===== config.mk =====
export PLATFORM = ihp-sg13g2
export DESIGN_NAME = fetch_unit
export DESIGN_NICKNAME = d
export VERILOG_FILES = /design/src/rtl/riscv_pkg.sv /design/src/rtl/next_pc_sel.sv /design/src/rtl/fetch_unit.sv
export SDC_FILE = /design/constraint.sdc
export NUM_CORES = 1
export LEC_CHECK = 0
export CAP_MARGIN = 20
export CORE_ASPECT_RATIO = 1.2
export CORE_MARGIN = 25
export CORE_UTILIZATION = 25
export CTS_CLUSTER_DIAMETER = 200
export CTS_CLUSTER_SIZE = 8
export DETAILED_ROUTE_END_ITERATION = 6
export DONT_BUFFER_PORTS = 1
export PLACE_DENSITY = 0.41
export SLEW_MARGIN = 20
export SYNTH_ARGS = -nofsm -noshare
export SYNTH_HDL_FRONTEND = slang
export SYNTH_SLANG_ARGS = --single-unit
export TNS_END_PERCENT = 20

===== constraint.sdc =====
create_clock -name clk -period 2.7 [get_ports clk]
set_input_delay 0.135 -clock clk [delete_from_list [all_inputs] [get_ports clk]]
set_output_delay 0.135 -clock clk [all_outputs]
set_load 0.03 [all_outputs]

===== src/rtl/riscv_pkg.sv =====
// Shared fetch-side definitions: state encoding and instruction geometry.
package riscv_pkg;

    localparam int XLEN       = 32;
    localparam int INST_BYTES = 4;

    typedef enum logic [1:0] {
        IDLE,
        REQ,
        RSP,
        DROP
    } fetch_state_t;

endpackage


===== src/rtl/next_pc_sel.sv =====
// Redirect arbitration: picks the jump or branch target and screens out
// targets that are not word aligned.
module next_pc_sel #(
    parameter int XLEN = 32
) (
    input  logic            branch_taken,
    input  logic [XLEN-1:0] branch_target,
    input  logic            jump_en,
    input  logic [XLEN-1:0] jump_target,
    output logic            redirect_ok,
    output logic [XLEN-1:0] redirect_target,
    output logic            misaligned
);

    logic redirect;

    // NOTE: every output is assigned on every path through this block, so no latch is inferred.
    always_comb begin
        redirect        = branch_taken | jump_en;
        redirect_target = jump_en ? jump_target : branch_target;
        misaligned      = redirect && (redirect_target[1:0] != 2'b00);
        redirect_ok     = redirect && !misaligned;
    end

endmodule


===== src/rtl/fetch_unit.sv =====
// Instruction-fetch front end: owns the PC, runs the imem request/response
// handshake and holds one fetched instruction for decode.
module fetch_unit #(
    parameter int              XLEN     = 32,
    parameter logic [XLEN-1:0] RESET_PC = '0
) (
    input  logic            clk,
    input  logic            rst_n,
    input  logic            branch_taken,
    input  logic [XLEN-1:0] branch_target,
    input  logic            jump_en,
    input  logic [XLEN-1:0] jump_target,
    input  logic            stall,
    output logic            imem_req_valid,
    input  logic            imem_req_ready,
    output logic [XLEN-1:0] imem_addr,
    input  logic            imem_rsp_valid,
    input  logic [XLEN-1:0] imem_rsp_data,
    output logic            inst_valid,
    output logic [XLEN-1:0] inst,
    output logic [XLEN-1:0] inst_pc,
    output logic            flush,
    output logic            misaligned_exc
);

    import riscv_pkg::*;

    fetch_state_t    state;
    logic [XLEN-1:0] pc;
    logic [XLEN-1:0] pend_target;
    logic            pend_valid;
    logic            redirect_ok;
    logic            misaligned;
    logic [XLEN-1:0] redirect_target;
    logic            req_fire;
    logic            xfer;

    next_pc_sel #(.XLEN(XLEN)) u_next_pc_sel (
        .branch_taken    (branch_taken),
        .branch_target   (branch_target),
        .jump_en         (jump_en),
        .jump_target     (jump_target),
        .redirect_ok     (redirect_ok),
        .redirect_target (redirect_target),
        .misaligned      (misaligned)
    );

    // A request may only go out when its response is guaranteed a free buffer slot.
    assign xfer           = inst_valid && !stall;
    assign imem_req_valid = (state == REQ) && (!inst_valid || !stall);
    assign imem_addr      = (state == REQ) ? pc : '0;
    assign req_fire       = imem_req_valid && imem_req_ready;

    // NOTE: all state uses non-blocking assignments so every register samples pre-edge values.
    always_ff @(posedge clk or negedge rst_n) begin
        if (!rst_n) begin
            state          <= IDLE;
            pc             <= RESET_PC;
            pend_valid     <= 1'b0;
            pend_target    <= '0;
            inst_valid     <= 1'b0;
            inst           <= '0;
            inst_pc        <= '0;
            flush          <= 1'b0;
            misaligned_exc <= 1'b0;
        end else begin
            flush          <= redirect_ok;
            misaligned_exc <= misaligned;
            if (xfer || redirect_ok)
                inst_valid <= 1'b0;

            case (state)
                IDLE: begin
                    state <= REQ;
                    if (redirect_ok)
                        pc <= redirect_target;
                end
                REQ: begin
                    if (req_fire) begin
                        // The accepted address is already stale if any redirect has been seen.
                        pend_valid <= 1'b0;
                        if (redirect_ok) begin
                            pc    <= redirect_target;
                            state <= DROP;
                        end else if (pend_valid) begin
                            pc    <= pend_target;
                            state <= DROP;
                        end else begin
                            state <= RSP;
                        end
                    end else if (imem_req_valid) begin
                        if (redirect_ok) begin
                            pend_valid  <= 1'b1;
                            pend_target <= redirect_target;
                        end
                    end else begin
                        if (redirect_ok)
                            pc <= redirect_target;
                        else if (pend_valid)
                            pc <= pend_target;
                        pend_valid <= 1'b0;
                    end
                end
                RSP: begin
                    if (imem_rsp_valid) begin
                        state <= REQ;
                        if (redirect_ok) begin
                            pc <= redirect_target;
                        end else begin
                            inst       <= imem_rsp_data;
                            inst_pc    <= pc;
                            inst_valid <= 1'b1;
                            pc         <= pc + XLEN'(INST_BYTES);
                        end
                    end else if (redirect_ok) begin
                        pc    <= redirect_target;
                        state <= DROP;
                    end
                end
                DROP: begin
                    if (redirect_ok)
                        pc <= redirect_target;
                    if (imem_rsp_valid)
                        state <= REQ;
                end
                default: state <= IDLE;
            endcase
        end
    end

endmodule


==> parameters.txt <==
Parameter                              Value

Critical path
  Launch point of the critical path    state[1]$_DFFE_PN0P_
  Data required time at the worst endpoint    2.94 ns
  Highest fanout seen on the critical path    8
  Data arrival, critical path    2.21 ns
  Startpoint of the worst register-to-register path    state[1]$_DFFE_PN0P_
  Kind of start point of the critical path    register
  Path type of the worst setup path    reg2reg
  Setup crit end kind    register

STA
  Final hold vios    115
  PnR worst setup slack    0.736 ns
  Unrepaired setup endpoints after global routing    no
  Final-layout setup total negative slack    0 ns
  Highest Clock Rate    0.509 GHz
  Worst relative slew slack    71.6%
  Pins over their fanout limit    1
  Final setup violation count    0
  Worst Hold Slack    -0.0933 ns
  Setup Skew    0.00718 ns
  Period utilisation layout    72.7%
  Transition time of the tightest slew-check pin    0.713 ns
  Min cycle time layout    1.96 ns
  Final count of pins violating max slew    0

Global route
  Total global-route track usage    5.87%
  Global-route wire length before repair    48700 um
  Largest net degree at the start of global routing    113
  Number of global-route vias before repair    5875
  Number of antenna violations at the first check in global routing    0
  Global route total overflow    0

Floorplan
  Area of the core region    49200 sq um
  Number of top-level pins    203
  DIE HEIGHT    295 um
  Row Count    64
  Die area    75100 sq um
  Horizontal die dimension    254 um
  Tap cells    0
  Starting density of the core    25.4%

Route
  Wirelength, routed    34400 um
  Total vias in the final route    5637
  Metal2 wire length    17800 um
  Detailed-routing iteration count for the pre-antenna-repair pass    4
  Avg Vias per Cell    6.81
  DRT iter0 DRCs    313
  Metal4 wirelength from detailed routing    383 um
  Final antenna-violating net count    0
  Routed wl Metal3    16200 um
  Average wire per cell in the routed design    41.5 um
  DRC    0

Clock network
  CTS H-tree lvls    5
  Max Buffers Root-to-Sink    3
  # clock sinks    134
  Post-CTS setup repair buffer count    0
  Quantity of gates resized following cts    0
  Worst-Skew Late Latency    0.37 ns
  CTS tree    done
  Cts bufs inserted    49
  Clock-pin slew on the worst setup and hold paths    0.02 ns
  Root buf cell    sg13g2_buf_8

Place
  PortBufs    0
  Detailed placement HPWL    26500 um
  Weighted congestion reported at the end of routability-driven placement    0.554
  Placement-stage worst setup slack    0.671 ns
  DP Area    12500 sq um

Logic synthesis
  Synth cell types    28
  Yosys warns    1
  Synthesized netlist cell count    724
  Register area share after synthesis    52.4%
  Synthesized flop and latch total    134
  Per-instance average area after synthesis    17.3 sq um
  Syn Std Cell Area    12500 sq um
  Syn_nets    827

Final layout
  Finished layout cell area    14900 sq um
  Core utilization of the finished layout    30.2%
  Count of nets after finishing    927
  Share of post-route cells with drive strength above 1    6.40%
  Layout area overhead    18.5%
  Total inserted antenna cells    0

Status
  Violations in the final reports    negative hold slack, max-fanout violations
  Status    finished with violations

Power
  PwrDens    641 nW/um^2
  Pleak    2250 nW
  Part of the power in combinational logic    22.7%
  Clock Power Share    26.3%
  Pint    6.56 mW
  Net switching power    2.95 mW
  Highest ir drop seen on vdd    6640 uV
  Sequential share of power    51.0%
  Net Sw Frac    31.0%

Worst hold path
  Path class of the lowest-slack min-delay path    in2async

Job
  Number of max-capacitance violations reported    0
-- cells by family after synthesis --
kind of cell              Yosys count  share of synthesized area [%]
buffers and inverters              86                           4.98
and+or+nand+nor                   229                           15.8
xor gates and xnor gates            1                          0.116
muxes                              83                           12.0
DFF                               134                           52.4
AOI/OAI and AO/OA                 191                           14.7
-- final timing paths --
path / cells after the start / slack (ns) / to
max in group asynchronous: 3 / 2.02 / inst[22]$_DFFE_PN0P_
min in group clk: 3 / -0.02 / pend_target[16]$_DFFE_PN0P_
min reg2reg: 1 / 0.28 / pend_target[0]$_DFFE_PN0P_
max reg2reg: 6 / 0.74 / inst[7]$_DFFE_PN0P_
min: 0 / -0.09 / inst[24]$_DFFE_PN0P_
max: 6 / 0.74 / inst[7]$_DFFE_PN0P_
-- through the flow --
stage	power (mW)	hold slack, ns	std cells
global placement	6.99	0.230	719
finish	9.51	-0.0933	828
detailed placement	7.02	0.224	719
floorplan	6.26	0.232	724
CTS	9.61	0.000494	824
global route	10.0	0.00153	828
-- sequential cells by signal (all words and copies together), names as in the netlist --
register / cells
flush: 1
inst: 32
inst_pc: 32
inst_valid: 1
misaligned_exc: 1
pc: 32
pend_target: 32
pend_valid: 1
state: 2
-- synthesized netlist by cell type (all sizes together) --
library cell  count  area (sq um)
dfrbpq          134          6560
a21oi            84           762
mux2             83          1510
o21ai            74           671
buf              62           494
nor2             57           414
nand2            49           356
and2             28           254
nor2b            25           227
inv              24           131
nand3            21           191
a22oi            14           152
a21o             12           152
nor3             11          99.8
nor4              8          98.0
a221oi            7           102
nand2b            7          63.5
nand4             5          54.4
and4              4          58.1
nand3b            4          50.8
or2               4          36.3
or3               3          38.1
or4               2          29.0
and3              1          12.7
xnor2             1          14.5
-- worst max-delay path, stage by stage, from the launching register on --
cell and delay (ns):
sg13g2_dfrbpq_1 0.21, sg13g2_buf_1 0.17, sg13g2_nand3b_1 0.20, sg13g2_a221oi_1 0.51, sg13g2_buf_2 0.30, sg13g2_buf_1 0.23, sg13g2_mux2_1 0.21
-- power groups by stage --
| stage | clock network (mW) | registers, mW | logic, mW |
|---|---|---|---|
| finish | 2.50 | 4.85 | 2.16 |
| global route | 2.63 | 4.96 | 2.40 |
| CTS | 2.54 | 4.89 | 2.19 |
| detailed placement | 0 | 4.91 | 2.11 |
| global placement | 0 | 4.89 | 2.10 |
| floorplan | 0 | 4.59 | 1.67 |
-- final cells by class --
| type | count | area [sq um] |
|---|---|---|
| Clock inverter | 6 | 32.7 |
| Fill cell | 3222 | 34400 |
| Multi-Input combinational cell | 504 | 5340 |
| Clock buffer | 49 | 1500 |
| Sequential cell | 134 | 6560 |
| Inverter | 24 | 131 |
| Timing Repair Buffer | 111 | 1280 |
-- cells in the final DEF (no fill, tap or decap), types with 25 or more instances in the layout --
cell type,count
sg13g2_mux2_1,83
sg13g2_buf_8,34
sg13g2_and2_1,28
sg13g2_buf_1,58
sg13g2_a21oi_1,84
sg13g2_dfrbpq_1,134
sg13g2_o21ai_1,74
sg13g2_dlygate4sd3_1,50
sg13g2_inv_1,30
sg13g2_nor2b_1,25
sg13g2_nand2_1,49
sg13g2_nor2_1,57
-- per-layer routing --
metal / track usage (%) / share of wire, % / vias to the layer above
Metal1: - / - / 2838
Metal5: 0 / 0.017 / -
Metal2: 13.9 / 52 / 2721
Metal4: 0 / 1.1 / 2
Metal3: 9.93 / 47 / 76
-- timing repair --
action	4_1_cts	5_1_grt
endpoints found under the setup margin	0	0
endpoints found under the hold margin	73	0
hold buffers	50	0
No activity file was read; power rests on OpenSTA's default activity.
